**src/rtl/vga_timing_gen.sv**
```systemverilog
`default_nettype none
// ============================================================================
// vga_timing_gen : dual-mode VGA timing generator; mode switches on frame wrap.
// Optional colour-bar test pattern: define VGA_TIMING_TESTPATTERN_EN.
// Revision: 1.0
// ============================================================================
module vga_timing_gen #(
   parameter int unsigned COUNT_W    = 11,
   parameter int unsigned RGB_W      = 12,
   parameter int unsigned A_H_TOT    = 1056,
   parameter int unsigned A_H_VIS    = 800,
   parameter int unsigned A_HS_START = 840,
   parameter int unsigned A_HS_LEN   = 128,
   parameter int unsigned A_V_TOT    = 628,
   parameter int unsigned A_V_VIS    = 600,
   parameter int unsigned A_VS_START = 601,
   parameter int unsigned A_VS_LEN   = 4,
   parameter bit          A_HS_POL   = 1'b1,
   parameter bit          A_VS_POL   = 1'b1,
   parameter int unsigned B_H_TOT    = 800,
   parameter int unsigned B_H_VIS    = 640,
   parameter int unsigned B_HS_START = 656,
   parameter int unsigned B_HS_LEN   = 96,
   parameter int unsigned B_V_TOT    = 525,
   parameter int unsigned B_V_VIS    = 480,
   parameter int unsigned B_VS_START = 490,
   parameter int unsigned B_VS_LEN   = 2,
   parameter bit          B_HS_POL   = 1'b0,
   parameter bit          B_VS_POL   = 1'b0
) (
   input  logic               clk,
   input  logic               rst,
   input  logic               en,
   input  logic               mode_sel,
   output logic               mode_active,
   output logic               frame_start,
   output logic [COUNT_W-1:0] vga_out_hcount,
   output logic [COUNT_W-1:0] vga_out_vcount,
   output logic               vga_out_hsync,
   output logic               vga_out_vsync,
   output logic               vga_out_hblnk,
   output logic               vga_out_vblnk,
   output logic [RGB_W-1:0]   vga_out_rgb
);

   localparam int unsigned XW = COUNT_W + 1;
   localparam logic [COUNT_W-1:0] ONE = COUNT_W'(1);

   // Compare constants carry one extra bit so START+LEN == 2^COUNT_W still fits.
   localparam logic [COUNT_W:0] A_H_LAST = XW'(A_H_TOT - 1);
   localparam logic [COUNT_W:0] A_V_LAST = XW'(A_V_TOT - 1);
   localparam logic [COUNT_W:0] A_HV     = XW'(A_H_VIS);
   localparam logic [COUNT_W:0] A_VV     = XW'(A_V_VIS);
   localparam logic [COUNT_W:0] A_HS_B   = XW'(A_HS_START);
   localparam logic [COUNT_W:0] A_HS_E   = XW'(A_HS_START + A_HS_LEN);
   localparam logic [COUNT_W:0] A_VS_B   = XW'(A_VS_START);
   localparam logic [COUNT_W:0] A_VS_E   = XW'(A_VS_START + A_VS_LEN);
   localparam logic [COUNT_W:0] B_H_LAST = XW'(B_H_TOT - 1);
   localparam logic [COUNT_W:0] B_V_LAST = XW'(B_V_TOT - 1);
   localparam logic [COUNT_W:0] B_HV     = XW'(B_H_VIS);
   localparam logic [COUNT_W:0] B_VV     = XW'(B_V_VIS);
   localparam logic [COUNT_W:0] B_HS_B   = XW'(B_HS_START);
   localparam logic [COUNT_W:0] B_HS_E   = XW'(B_HS_START + B_HS_LEN);
   localparam logic [COUNT_W:0] B_VS_B   = XW'(B_VS_START);
   localparam logic [COUNT_W:0] B_VS_E   = XW'(B_VS_START + B_VS_LEN);

   generate
      if ((RGB_W % 3 != 0) ||
          (64'(A_H_TOT) > (64'd1 << COUNT_W)) || (64'(A_V_TOT) > (64'd1 << COUNT_W)) ||
          (64'(B_H_TOT) > (64'd1 << COUNT_W)) || (64'(B_V_TOT) > (64'd1 << COUNT_W)) ||
          (A_HS_START + A_HS_LEN > A_H_TOT) || (A_VS_START + A_VS_LEN > A_V_TOT) ||
          (B_HS_START + B_HS_LEN > B_H_TOT) || (B_VS_START + B_VS_LEN > B_V_TOT))
      begin : g_param_err
         $error("vga_timing_gen: inconsistent timing parameters");
      end
   endgenerate

   logic [COUNT_W-1:0] hcount_q, hcount_d, vcount_q, vcount_d;
   logic               mode_q, mode_d;
   logic               hsync_q, hsync_d, vsync_q, vsync_d;
   logic               hblnk_q, hblnk_d, vblnk_q, vblnk_d;
   logic               frame_start_q, frame_start_d;
   logic [COUNT_W:0]   h_ext, v_ext;
   logic               h_last, v_last, hs_win, vs_win;

   // Next position is computed first; all derived signals describe that position
   // under the mode that will govern it, so a switch lands cleanly on (0,0).
   always_comb begin
      hcount_d      = hcount_q;
      vcount_d      = vcount_q;
      mode_d        = mode_q;
      hsync_d       = hsync_q;
      vsync_d       = vsync_q;
      hblnk_d       = hblnk_q;
      vblnk_d       = vblnk_q;
      frame_start_d = frame_start_q;
      h_ext         = '0;
      v_ext         = '0;
      hs_win        = 1'b0;
      vs_win        = 1'b0;
      h_last        = ({1'b0, hcount_q} == (mode_q ? B_H_LAST : A_H_LAST));
      v_last        = ({1'b0, vcount_q} == (mode_q ? B_V_LAST : A_V_LAST));
      if (en) begin
         if (h_last) begin
            hcount_d = '0;
            vcount_d = v_last ? '0 : vcount_q + ONE;
         end else begin
            hcount_d = hcount_q + ONE;
         end
         if (h_last && v_last) mode_d = mode_sel;
         h_ext         = {1'b0, hcount_d};
         v_ext         = {1'b0, vcount_d};
         hblnk_d       = (h_ext >= (mode_d ? B_HV : A_HV));
         vblnk_d       = (v_ext >= (mode_d ? B_VV : A_VV));
         hs_win        = (h_ext >= (mode_d ? B_HS_B : A_HS_B)) && (h_ext < (mode_d ? B_HS_E : A_HS_E));
         vs_win        = (v_ext >= (mode_d ? B_VS_B : A_VS_B)) && (v_ext < (mode_d ? B_VS_E : A_VS_E));
         hsync_d       = ~(hs_win ^ (mode_d ? B_HS_POL : A_HS_POL));
         vsync_d       = ~(vs_win ^ (mode_d ? B_VS_POL : A_VS_POL));
         frame_start_d = (hcount_d == '0) && (vcount_d == '0);
      end
   end

   always_ff @(posedge clk or posedge rst) begin
      if (rst) begin
         hcount_q      <= '0;
         vcount_q      <= '0;
         mode_q        <= 1'b0;
         hsync_q       <= ~A_HS_POL;
         vsync_q       <= ~A_VS_POL;
         hblnk_q       <= 1'b0;
         vblnk_q       <= 1'b0;
         frame_start_q <= 1'b0;
      end else begin
         hcount_q      <= hcount_d;
         vcount_q      <= vcount_d;
         mode_q        <= mode_d;
         hsync_q       <= hsync_d;
         vsync_q       <= vsync_d;
         hblnk_q       <= hblnk_d;
         vblnk_q       <= vblnk_d;
         frame_start_q <= frame_start_d;
      end
   end

`ifdef VGA_TIMING_TESTPATTERN_EN
   localparam int unsigned CH = RGB_W / 3;
   localparam logic [COUNT_W:0] A_BAR_LAST = XW'(((A_H_VIS / 8) > 0 ? (A_H_VIS / 8) : 1) - 1);
   localparam logic [COUNT_W:0] B_BAR_LAST = XW'(((B_H_VIS / 8) > 0 ? (B_H_VIS / 8) : 1) - 1);

   logic [2:0]         bar_q, bar_d;
   logic [COUNT_W-1:0] bar_px_q, bar_px_d;
   logic [RGB_W-1:0]   rgb_q, rgb_d;

   // Bar index in bar_d: bit2 clears green, bit1 clears red, bit0 clears blue.
   always_comb begin
      bar_d    = bar_q;
      bar_px_d = bar_px_q;
      rgb_d    = rgb_q;
      if (en) begin
         if (hcount_d == '0) begin
            bar_d    = '0;
            bar_px_d = '0;
         end else if ({1'b0, bar_px_q} == (mode_d ? B_BAR_LAST : A_BAR_LAST)) begin
            bar_px_d = '0;
            if (bar_q != 3'd7) bar_d = bar_q + 3'd1;
         end else begin
            bar_px_d = bar_px_q + ONE;
         end
         rgb_d = (hblnk_d || vblnk_d) ? '0 :
                 {{CH{~bar_d[1]}}, {CH{~bar_d[2]}}, {CH{~bar_d[0]}}};
      end
   end

   always_ff @(posedge clk or posedge rst) begin
      if (rst) begin
         bar_q    <= '0;
         bar_px_q <= '0;
         rgb_q    <= '0;
      end else begin
         bar_q    <= bar_d;
         bar_px_q <= bar_px_d;
         rgb_q    <= rgb_d;
      end
   end

   assign vga_out_rgb = rgb_q;
`else
   assign vga_out_rgb = '0;
`endif

   assign mode_active    = mode_q;
   assign frame_start    = frame_start_q;
   assign vga_out_hcount = hcount_q;
   assign vga_out_vcount = vcount_q;
   assign vga_out_hsync  = hsync_q;
   assign vga_out_vsync  = vsync_q;
   assign vga_out_hblnk  = hblnk_q;
   assign vga_out_vblnk  = vblnk_q;

endmodule
`default_nettype wire

```
**config.mk**
```make
export PLATFORM = asap7
export DESIGN_NAME = vga_timing_gen
export DESIGN_NICKNAME = d
export VERILOG_FILES = /design/src/rtl/vga_timing_gen.sv
export SDC_FILE = /design/constraint.sdc
export NUM_CORES = 1
export LEC_CHECK = 0
export BUFFER_PORTS_ARGS = -buffer_cell BUFx2_ASAP7_75t_R
export CORE_MARGIN = 3
export CORE_UTILIZATION = 54
export CORNER = BC
export CTS_CLUSTER_SIZE = 14
export DETAILED_ROUTE_END_ITERATION = 10
export GPL_TIMING_DRIVEN = 0
export PLACE_DENSITY_LB_ADDON = 0.1
export SLEW_MARGIN = 10
export SYNTH_ARGS = -nofsm -noshare
export SYNTH_HDL_FRONTEND = slang
export SYNTH_SLANG_ARGS = --single-unit
export TNS_END_PERCENT = 30
```
**constraint.sdc**
```tcl
# times in ps, capacitances in fF
create_clock -name clk -period 370 [get_ports clk]
set_input_delay 111 -clock clk [delete_from_list [all_inputs] [get_ports clk]]
set_output_delay 111 -clock clk [all_outputs]
set_load 10 [all_outputs]
```
**After elaboration in Yosys (flattened, before gate mapping)**

Index checks and enable logic that the tools add are counted.

- Multipliers: 0
- Reduce and logical (&&, ||, !) cells: 6
- Mux-type cells: 16
- Equal/unequal tests: 2
- Shifts and indexed selects: 0
- Bitwise gates (word level): 4
- Order comparisons: 6
- Add/sub/neg operators: 2
- Div/mod/pow operators: 0

Operators by type and width:

| operator | number |
|---|---|
| $mux 11 | 6 |
| $ge 11x10->1 | 4 |
| $mux 10 | 3 |
| $mux 9 | 3 |
| $add 11x1->11 const B | 2 |
| $logic_not 11->1 | 2 |
| $lt 11x10->1 | 2 |
| $eq 11x10->1 | 1 |
| $eq 11x11->1 | 1 |
| $mux 7 | 1 |
| $logic_and 1x1->1 | 4 |
| $mux 1 | 3 |
| $not 1->1 | 2 |
| $xor 1x1->1 | 2 |

- Bits of input ports: 4
- Memories kept: 0
- Register bits: 28
- Bits in latches: 0
- Memory bits (read-only): 0
- Bits in writable memories: 0
- Word-level logic and storage cells: 44

**Logic depth before layout (Yosys ltp)**

Gate-level depths: netlist of the first run.

- Word-level depth: 10
- Depth in mapped cells: 11

**Worst setup path before layout of the first run**

Ideal clock, no wire load.

- Kind: flip-flop to flip-flop
- Start point: reg hcount_q[9] (netlist: vga_out_hcount[9])
- End point: reg hsync_q (netlist: vga_out_hsync)
- Setup time: 14.8 ps
- Arrival time: 305.4 ps
- Slack: 49.8 ps
- Data required time: 355.2 ps
- Path buffers: 0
- Cell stages (with the launch flop): 10
- Period minus slack after synthesis: 320.2 ps
- Path through: DFFASRHQNx1 -> INVx1 -> AND4x1 -> OAI21x1 -> OR4x1 -> NAND2x1 -> OA211x2 -> AO221x2 -> OR4x1 -> AND3x2

- Cells in the longest elaborated chain, start to end: 9

RTL lines:

| element | RTL line | RTL |
|---|---|---|
| start, declared | 78 | `logic [COUNT_W-1:0] hcount_q, hcount_d, vcount_q, vcount_d;` |
| start signal, assigned | 134 | `hcount_q <= hcount_d;` |
| branches (longest 7 deep; another with $add 11x1->11) | n/a |  |
| $xor 1x1->1 (*) | 117 | `hsync_d = ~(hs_win ^ (mode_d ? B_HS_POL : A_HS_POL));` |
| $not 1->1 (*) | 117 |  |
| end signal, assigned | 128 | `hsync_q <= ~A_HS_POL;` |
| end signal, assigned | 137 | `hsync_q <= hsync_d;` |
| end, declared | 80 | `logic hsync_q, hsync_d, vsync_q, vsync_d;` |

Every way passes the cells marked *. The select of a mux whose other input is x is not followed.
A chain may end at the register's enable or synchronous reset.

**Worst setup path in the final report of the first run**

- Start point: reg vcount_q[1] (netlist: vga_out_vcount[1])
- End point: reg vblnk_q (netlist: vga_out_vblnk)

- Cells in the longest elaborated chain, start to end: 6

RTL lines:

| element | RTL line | RTL |
|---|---|---|
| start, declared | 78 |  |
| start signal, assigned | 135 | `vcount_q <= vcount_d;` |
| branches (longest 5 deep; another with $add 11x1->11) | n/a |  |
| $ge 11x10->1 (*) | 114 | `vblnk_d = (v_ext >= (mode_d ? B_VV : A_VV));` |
| end signal, assigned | 140 | `vblnk_q <= vblnk_d;` |
| end, declared | 81 | `logic hblnk_q, hblnk_d, vblnk_q, vblnk_d;` |

Marked as above.

==> results.md, run 1 <==
* DRT M2 WL at 283 µm
* Final Skew at 4.10 ps
* Post-DP HPWL at 665 µm
* Port bufs at 30
* Post-CTS Setup Inserts at 0
* First-pass GRT wire length at 1.30 mm
* Setup_tns at 0 ps
* GPL Wtd Cong at 0.583
* Critical path origin: vga_out_vcount[1]$_DFFE_PP0P_
* WP data required at 396 ps
* FF-to-FF End: vga_out_vblnk$_DFFE_PP0P_
* Initial cell density of the core at 56.3%
* Minimum clock period after layout at 322 ps
* VDD IR-drop max at 0.00258 V
* Slew headroom at 46.4%
* Final ANT Viol Nets at 0
* Syn. warnings at 1
* Wire per inst at 2.01 µm
* Synth Cell Area at 35.7 µm²
* Largest area contributor in the netlist: DFFASRHQNx1
* Largest net degree at the start of global routing at 29
* Rows at 29
* Final #Nets at 364
* Worst setup margin at 47.6 ps
* Ant. Diodes at 0
* CTS H-tree lvls at 1
* Hold_buf cts at 0
* F_max at 3100 MHz
* Crit path to: vga_out_vblnk$_DFFE_PP0P_
* Leading register cell type out of synthesis: DFFASRHQNx1
* Clock Path Buffers at 2
* DRT iter0 DRCs at 62
* Overflow left after global routing at 0
* Vias at 2847
* Setup Viol. Count Final at 0
* Crit path DAT at 349 ps
* Synth cell types at 42
* Post-place setup slack at 54.8 ps
* Final max-slew violation count at 0
* Reg-to-reg slack, setup at 48 ps
* Critical Path Sink Type: flop
* # IOs at 44
* Synth area leaders: DFFASRHQNx1 30%, XNOR2x2 5.8%, AND3x1 4.9%, AO21x1 4.9%, BUFx2 4.7%
* Pwr/cell area at 13600 nW/µm²
* Lkg Pwr at 24.9 nW
* All-Layer GR Usage at 4.96%
* Critical setup path kind: reg -> reg
* Flops & latches, synth at 28
* Max-Cap Viols at 0
* Root Buffer: BUFx2
* DR WL M3 at 420 µm
* M4 Wirelength at 82 µm
* Cell count of the worst reg-to-reg path at 9
* Crit path max fanout at 6
* Fin crit share at 87.1%
* Status: complete, no violations
* Chip Height at 14.1 µm
* Clock-pin slew of the registers on the worst-case setup and hold paths at 34 ps
* Post-synthesis sequential area ratio at 29.7%
* Worst-margin pin slew at 171 ps
* Final hold violation count at 0
* Synth top area share at 29.7%
* Worst min path class: reg -> reg
* Clock Sinks at 28
* Cells after Synth at 287
* Clock Latency Late Sink at 38 ps
* Drt total wl at 835 µm
* Top-count cell post-synth: INVx1
* Synthesis-to-finish area growth at 16.1%
* Most instantiated cells after synthesis: 30 x INVx1, 28 x DFFASRHQNx1, 23 x BUFx2, 20 x AND3x1, 20 x AO21x1
* Die width at 14.1 µm
* Vias in the first global route at 2570
* Vias per inst at 6.84
* Avg Inst Size Synth at 0.124 µm²
* Die ar. at 200 µm²
* Post-route DRC at 0
* Share of post-route cells with drive strength above 1 at 36.0%
* Startpoint types: flop
* Worst reg2reg path startpoint: vga_out_vcount[1]$_DFFE_PP0P_
* CTS tree: built
* Post_cts resized at 0
* Placeable Area at 63.4 µm²
* Unrepaired setup endpoints after global routing: false
* CTS Buf Count at 3
* Pre-antenna DRT Iters at 4
* Asr flop ratio synth at 100%
[worst max-delay path: stages (launching register included)]
cell and delay, ps:
DFFASRHQNx1 62, OR3x2 39, OR3x1 30, OR4x1 36
OR3x1 31, XNOR2x2 26, AND3x1 18, AND4x1 29
OA22x2 20, OA31x2 19
[worst min-delay path by stage]
stage | slack, ps | from | depth (start not counted) | endpoint
floorplan | 36 | frame_start$_DFFE_PP0P_ | 1 | frame_start$_DFFE_PP0P_
global placement | 37 | frame_start$_DFFE_PP0P_ | 1 | frame_start$_DFFE_PP0P_
CTS | 39 | frame_start$_DFFE_PP0P_ | 1 | frame_start$_DFFE_PP0P_
detailed placement | 38 | frame_start$_DFFE_PP0P_ | 1 | frame_start$_DFFE_PP0P_
finish | 38 | frame_start$_DFFE_PP0P_ | 1 | frame_start$_DFFE_PP0P_
global route | 40 | frame_start$_DFFE_PP0P_ | 1 | frame_start$_DFFE_PP0P_
[routing by layer]
metal  track usage, %  up-vias  part of all wire, %
M3               10.5      188                   50
M7                  0        -                    0
M5               1.73        0                  5.7
M2               9.84     1525                   34
M6                  0        0                    0
M1                  -     1091                    -
M4               1.90       43                  9.8
[metrics by stage]
stage               util, %  power, mW  instances  cell area, µm²  hold WS, ps
floorplan                 -      0.469        325            37.4         36.2
global placement       65.0      0.521        413            41.2         37.3
detailed placement     65.0      0.523        413            41.2         38.0
CTS                    65.4      0.567        416            41.5         38.6
global route           65.4      0.584        416            41.5         40.1
finish                 65.4      0.563        416            41.5         38.1
[final cells by class]
cell class	count	area, µm²
plain buffers	29	2.32
clock buffers	3	0.219
fillers	374	22.0
inverters	32	1.43
multi-input cells	196	21.2
flip-flops and latches	28	10.6
well taps	58	1.69
tie cells	40	1.75
repair buffers	30	2.19
[state kept, by name (all words and copies together), names as in the netlist]
name,cells
frame_start,1
mode_active,1
vga_out_hblnk,1
vga_out_hcount,11
vga_out_hsync,1
vga_out_vblnk,1
vga_out_vcount,11
vga_out_vsync,1
[kinds of logic after synthesis]
family	share of synthesized area, %
fa+ha+maj	0.735
xor+xnor	6.33
compound gates	20.4
buf+inv	10.5
other cells	0.245
flops	29.7
simple gates	32.0
[cell usage in the layout (no fill, tap or decap), types with 4 or more instances in the layout]
| cell type | instances |
|---|---|
| OR3x1 | 11 |
| AO21x1 | 20 |
| OR2x2 | 5 |
| INVx1 | 30 |
| XNOR2x2 | 13 |
| AND2x2 | 12 |
| OA211x2 | 5 |
| AND4x1 | 12 |
| DFFASRHQNx1 | 28 |
| OR5x1 | 4 |
| TIELOx1 | 12 |
| BUFx3 | 4 |
| OA21x2 | 14 |
| BUFx2 | 56 |
| AND3x1 | 20 |
| TIEHIx1 | 28 |
| NAND2x1 | 15 |
| OAI21x1 | 8 |
| NOR2x1 | 12 |
| OR4x1 | 10 |
[power breakdown]
| part | switching, mW | internal [mW] |
|---|---|---|
| combinational | 0.222 | 0.131 |
| clock | 0.0327 | 0.0112 |
| sequential | 0.0303 | 0.136 |
Power figures use the tool's default switching activity.
==> run 2: changes to the inputs <==
==> constraint.sdc (replaced) <==
# times in ps, capacitances in fF
create_clock -name clk -period 300 [get_ports clk]
set_input_delay 90 -clock clk [delete_from_list [all_inputs] [get_ports clk]]
set_output_delay 90 -clock clk [all_outputs]
set_load 10 [all_outputs]
==> run 2 against run 1 <==
Utilization rose by 4.6 points. Critical endpoint unchanged. Clock skew barely moved. Largest power group unchanged. Sequential cell count did not move. First-iteration DRC count rose by 16%. Critical path depth rose by 1.
==> results.md, run 2 (synthesis gave the netlist of run 1 again) <==
* Die ar. at 200 µm²
* Fill cell count at 371
* Clock Latency Late Sink at 39 ps
* Die width at 14.1 µm
* Critical Path Sink Type: flop
* All-Layer GR Usage at 5.16%
* Worst setup margin at 4.69 ps
* Unrepaired setup endpoints after global routing: true
* Max-Cap Viols at 0
* Worst reg2reg path startpoint: vga_out_hcount[7]$_DFFE_PP0P_
* Status: complete, no violations
* Final ANT Viol Nets at 0
* F_max at 3390 MHz
* Clock Sinks at 28
* Overflow left after global routing at 0
* DRT iter0 DRCs at 72
* Minimum clock period after layout at 295 ps
* Ant. Diodes at 0
* Clock power frac at 9.6%
* Final hold violation count at 0
* Vias per inst at 6.70
* Combinational power share at 63.5%
* CP max-delay cell: DFFASRHQNx1
* Final max-slew violation count at 0
* Final Skew at 4.10 ps
* Lkg Pwr at 28.8 nW
* Hold EP: frame_start$_DFFE_PP0P_
* # IOs at 44
* Fin crit share at 98.4%
* Worst-margin pin slew at 178 ps
* Critical setup path kind: reg -> reg
* Delay-heaviest family, CP: simple AND/OR/NAND/NOR gates
* Cells after DPL at 413
* Vias in the first global route at 2650
* Post-DP HPWL at 672 µm
* Pwr/cell area at 16900 nW/µm²
* Setup Viol. Count Final at 0
* CP Cell Sequence: AND2x2, AND5x1, OAI21x1, BUFx6f, OAI21x1, AND3x2, AO22x1, AND4x1, OA22x2, OA31x2
* Pint at 0.387 mW
* FF-to-FF End: vga_out_vblnk$_DFFE_PP0P_
* Post-place setup slack at -14.8 ps
* WP data required at 329 ps
* GPL Wtd Cong at 0.572
* First-pass GRT wire length at 1.34 mm
* Hold_buf cts at 0
* Crit path max fanout at 7
* Sequential share of power at 26.9%
* Final cell count without fillers at 445
* VDD IR-drop max at 0.00421 V
* Switch share at 48.4%
* Largest net degree at the start of global routing at 29
* Final #Nets at 392
* CTS Buf Count at 3
* Placeable Area at 63.4 µm²
* Min-delay src: frame_start$_DFFE_PP0P_
* Commonest cells after routing, fill and taps aside: 55 x BUFx2, 33 x BUFx3, 28 x DFFASRHQNx1, 28 x TIEHIx1, 27 x INVx1
* Cell count of the worst reg-to-reg path at 10
* Drt total wl at 887 µm
* CTS tree: built
* Startpoint types: flop
* Clock-pin slew of the registers on the worst-case setup and hold paths at 36 ps
* Root Buffer: BUFx2
* Area after DPL at 41.3 µm²
* P_sw at 0.364 mW
* WP buf/inv at 1
* Wire per inst at 1.99 µm
* Most common cell on crit path: OAI21x1
* Port bufs at 30
* Worst path max stage delay at 58 ps
* Chip Height at 14.1 µm
* Synthesis-to-finish area growth at 24.2%
* Vias at 2982
* Share of post-route cells with drive strength above 1 at 43.2%
* Clock Path Buffers at 2
* Worst Hold Depth at 1
* Post-route DRC at 0
* Initial cell density of the core at 56.3%
* Fin util at 69.9%
* Rows at 29
* Finished Cell Area at 44.3 µm²
* Pre-antenna DRT Iters at 4
* CTS H-tree lvls at 1
* Commonest non-fill, non-tap cell in the layout: BUFx2
* Worst min path class: reg -> reg
* Reg-to-reg slack, setup at 5 ps
* Slew headroom at 44.4%
* Setup_tns at 0 ps
* Crit path DAT at 325 ps
-- run 2: cell types whose count changed in the layout (fill, tap and decap cells not counted), moves of 2 or more --
cell	change
INVx2	+2
INVx1	-3
AND3x2	+3
BUFx3	+29
AND3x1	-3
-- run 2: through the flow --
| step | hold WS, ps | power [mW] |
|---|---|---|
| after detailed placement | 38.1 | 0.648 |
| final | 38.3 | 0.751 |
| after floorplan | 36.2 | 0.580 |
| after global placement | 37.3 | 0.645 |
| after CTS | 38.7 | 0.736 |
| after global routing | 40.4 | 0.779 |
-- run 2: area by class of cell --
type | instances | area (µm²) | share of cell area [%]
clock buffer | 4 | 0.394 | 0.888
inverter | 32 | 1.49 | 3.35
tap | 58 | 1.69 | 3.81
buffer | 29 | 2.35 | 5.29
multi-input combinational | 196 | 21.4 | 48.3
tie | 40 | 1.75 | 3.95
sequential | 28 | 10.6 | 23.9
timing repair buffer | 58 | 4.62 | 10.4
-- run 2: power by group through the flow --
stage	registers, mW	clock network (mW)	logic (mW)
6_report	0.202	0.0720	0.477
5_1_grt	0.205	0.0776	0.496
4_1_cts	0.203	0.0737	0.458
3_5_place_dp	0.210	0	0.437
3_3_place_gp	0.210	0	0.435
2_1_floorplan	0.206	0	0.374
-- run 2: worst max-delay path by stage --
stage	from	endpoint	slack, ps	depth (start not counted)
global route	vga_out_hcount[1]$_DFFE_PP0P_	vga_out_vsync$_DFFE_PP0P_	-4	10
global placement	vga_out_vcount[1]$_DFFE_PP0P_	vga_out_vblnk$_DFFE_PP0P_	-13	9
CTS	vga_out_hcount[4]$_DFFE_PP0P_	frame_start$_DFFE_PP0P_	-0.4	11
finish	vga_out_hcount[7]$_DFFE_PP0P_	vga_out_vblnk$_DFFE_PP0P_	5	10
detailed placement	vga_out_vcount[1]$_DFFE_PP0P_	vga_out_vblnk$_DFFE_PP0P_	-15	9
floorplan	vga_out_vcount[1]$_DFFE_PP0P_	vga_out_vblnk$_DFFE_PP0P_	-0.7	9
-- run 2: metal layers --
layer  global-route usage [%]  wire, µm  vias up
M1                          -         -     1149
M2                       10.8       300     1583
M3                       11.2       441      213
M4                       1.74       114       37
M5                       1.02        30        0
M6                          0         0        0
M7                          0         0        -
-- run 2: timing repair --
action	CTS	global route
setup buffers	11	16
pin swaps	7	12
setup endpoints to repair	4	4
resized for setup	2	6
gates cloned	0	1
==> run 3: changes to the inputs <==
--- a/config.mk
+++ b/config.mk
@@ -7,10 +7,11 @@
 export LEC_CHECK = 0
 export BUFFER_PORTS_ARGS = -buffer_cell BUFx2_ASAP7_75t_R
 export CORE_MARGIN = 3
-export CORE_UTILIZATION = 54
+export CORE_UTILIZATION = 52
 export CORNER = BC
 export CTS_CLUSTER_SIZE = 14
 export DETAILED_ROUTE_END_ITERATION = 10
+export GPL_ROUTABILITY_DRIVEN = 1
 export GPL_TIMING_DRIVEN = 0
 export PLACE_DENSITY_LB_ADDON = 0.1
 export SLEW_MARGIN = 10
==> constraint.sdc (replaced) <==
# times in ps, capacitances in fF
create_clock -name clk -period 250 [get_ports clk]
set_input_delay 75 -clock clk [delete_from_list [all_inputs] [get_ports clk]]
set_output_delay 75 -clock clk [all_outputs]
set_load 10 [all_outputs]
==> run 3 against run 2 <==
The flow now finishes with violations (setup timing). Final cell count down 0.22%. Routed wire length up 2.0%. Utilization is 0.99 points lower. Via count grew 0.67%. Die area increased by 2.2%. Cell area hardly changed. Register-to-register slack got worse by 51 ps. Combinational power up 19%. Critical path type unchanged.
==> results.md, run 3 (synthesis gave the netlist of run 1 again) <==
* Die ar. at 204 µm²
* Startpoint types: flop
* Area after DPL at 41.4 µm²
* Slew headroom at 44.4%
* M4 Use GR at 2.37%
* Clock-pin slew of the registers on the worst-case setup and hold paths at 35 ps
* Unrepaired setup endpoints after global routing: true
* Vias at 3002
* Die width at 14.3 µm
* Setup_tns at -220 ps
* CP Cell Sequence: INVx3, AND4x2, OAI21x1, BUFx3, OR4x1, XNOR2x2, AND2x2, AND4x1, OA22x2, OA31x2
* DR WL M3 at 417 µm
* Drt total wl at 905 µm
* M4 Wirelength at 127 µm
* Worst setup margin at -46.5 ps
* Fin crit share at 119%
* Critical Path Sink Type: flop
* Pwr/cell area at 20200 nW/µm²
* WP buf/inv at 2
* CTS H-tree lvls at 1
* Post-DP HPWL at 681 µm
* Crit path max fanout at 5
* Commonest cells after routing, fill and taps aside: 54 x BUFx2, 34 x BUFx3, 28 x DFFASRHQNx1, 28 x TIEHIx1, 26 x INVx1
* Final ANT Viol Nets at 0
* Clock Path Buffers at 2
* Root Buffer: BUFx2
* Final Skew at 3.85 ps
* Final #Nets at 391
* Overflow left after global routing at 0
* Register area at 10.6 µm²
* VDD IR-drop max at 0.00466 V
* Clock Sinks at 28
* Vias per inst at 6.76
* F_max at 3370 MHz
* DRT M2 WL at 341 µm
* Final max-slew violation count at 0
* Delay-heaviest family, CP: simple AND/OR/NAND/NOR gates
* M2 usage at 11.5%
* Fill cell count at 389
* Chip Height at 14.3 µm
* Initial cell density of the core at 55.5%
* Commonest non-fill, non-tap cell in the layout: BUFx2
* Hold_buf cts at 0
* Worst-margin pin slew at 178 ps
* Synthesis-to-finish area growth at 24.1%
* Finished Cell Area at 44.3 µm²
* Placeable Area at 64.3 µm²
* Reg-to-reg slack, setup at -47 ps
* Minimum clock period after layout at 297 ps
* Setup Viol. Count Final at 6
* Critical setup path kind: reg -> reg
* # IOs at 44
* Power Total at 0.894 mW
* Vias in the first global route at 2546
* Status: finished, violations left
* Gr busiest metal: M2
* Lkg Pwr at 28.9 nW
* Final hold violation count at 0
* Post-route DRC at 0
* Clock Latency Late Sink at 39 ps
* Ant. Diodes at 0
* All-Layer GR Usage at 5.05%
* Rows at 29
* Crit path DAT at 323 ps
* Worst path max stage delay at 67 ps
* CP max-delay cell: DFFASRHQNx1
* CTS tree: built
* Port bufs at 30
* DRT iter0 DRCs at 94
* Failing checks: setup timing
* WP data required at 276 ps
* CTS Buf Count at 3
* Wire per inst at 2.04 µm
* Share of post-route cells with drive strength above 1 at 43.8%
* Multi-input gate area at 21.5 µm²
* Max-Cap Viols at 0
* Pre-antenna DRT Iters at 4
* Worst min path class: reg -> reg
* GR Layer Usage M3 at 9.70%
* First-pass GRT wire length at 1.37 mm
* Largest net degree at the start of global routing at 29
* GPL Wtd Cong at 0.552
-- run 3: changes by cell type in the layout (fill, tap and decap cells not counted) --
cell / previous run / this run
AND4x1: 12 / 10
AND3x2: 4 / 3
INVx1: 27 / 26
AND3x1: 17 / 18
NAND2x1: 14 / 13
AND4x2: 0 / 2
BUFx6f: 2 / 1
INVx2: 4 / 5
NAND2x2: 1 / 2
BUFx2: 55 / 54
BUFx3: 33 / 34
-- run 3: layer usage --
layer	vias to the layer above	share of wire [%]
M1	1146	-
M2	1604	38
M3	223	46
M4	29	14
M5	0	2.0
M6	0	0
M7	-	0
-- run 3: area by class of cell --
class                           count  area share [%]
Buffer                             28            4.97
Clock buffer                        4           0.889
Inverter                           32            3.39
Multi-Input combinational cell    196            48.6
Sequential cell                    28            24.0
Tap cell                           58            3.82
Tie cell                           40            3.95
Timing Repair Buffer               58            10.5
-- run 3: path summary, 6_finish.rpt --
| path | from | end | cells past startpoint |
|---|---|---|---|
| max | vga_out_hcount[9]$_DFFE_PP0P_ | vga_out_vblnk$_DFFE_PP0P_ | 10 |
| min | frame_start$_DFFE_PP0P_ | frame_start$_DFFE_PP0P_ | 1 |
| max reg2reg | vga_out_hcount[9]$_DFFE_PP0P_ | vga_out_vblnk$_DFFE_PP0P_ | 10 |
| min reg2reg | frame_start$_DFFE_PP0P_ | frame_start$_DFFE_PP0P_ | 1 |
| max in group asynchronous | rst | vga_out_vblnk$_DFFE_PP0P_ | 2 |
| min in group asynchronous | rst | vga_out_hcount[2]$_DFFE_PP0P_ | 2 |
-- run 3: through the flow --
| stage | setup slack, ps | utilization [%] | hold slack, ps | instances |
|---|---|---|---|---|
| floorplan | -46.3 | - | 36.2 | 325 |
| global placement | -61.3 | 64.4 | 37.5 | 413 |
| detailed placement | -61.8 | 64.4 | 37.8 | 413 |
| CTS | -42.5 | 68.0 | 38.3 | 437 |
| global route | -54.6 | 68.9 | 39.9 | 444 |
| finish | -46.5 | 68.9 | 38.1 | 444 |
-- run 3: report_power, final --
group,leakage (nW),switching (mW),total [mW],internal [mW]
clock network,0.283,0.0505,0.0851,0.0346
logic,25.3,0.345,0.568,0.223
registers,3.33,0.0395,0.241,0.201
-- run 3: timing repair --
item | 4_1_cts | 5_1_grt
endpoints found under the setup margin | 6 | 7
resized for setup | 8 | 1
setup buffers | 20 | 8
pin swaps | 13 | 12
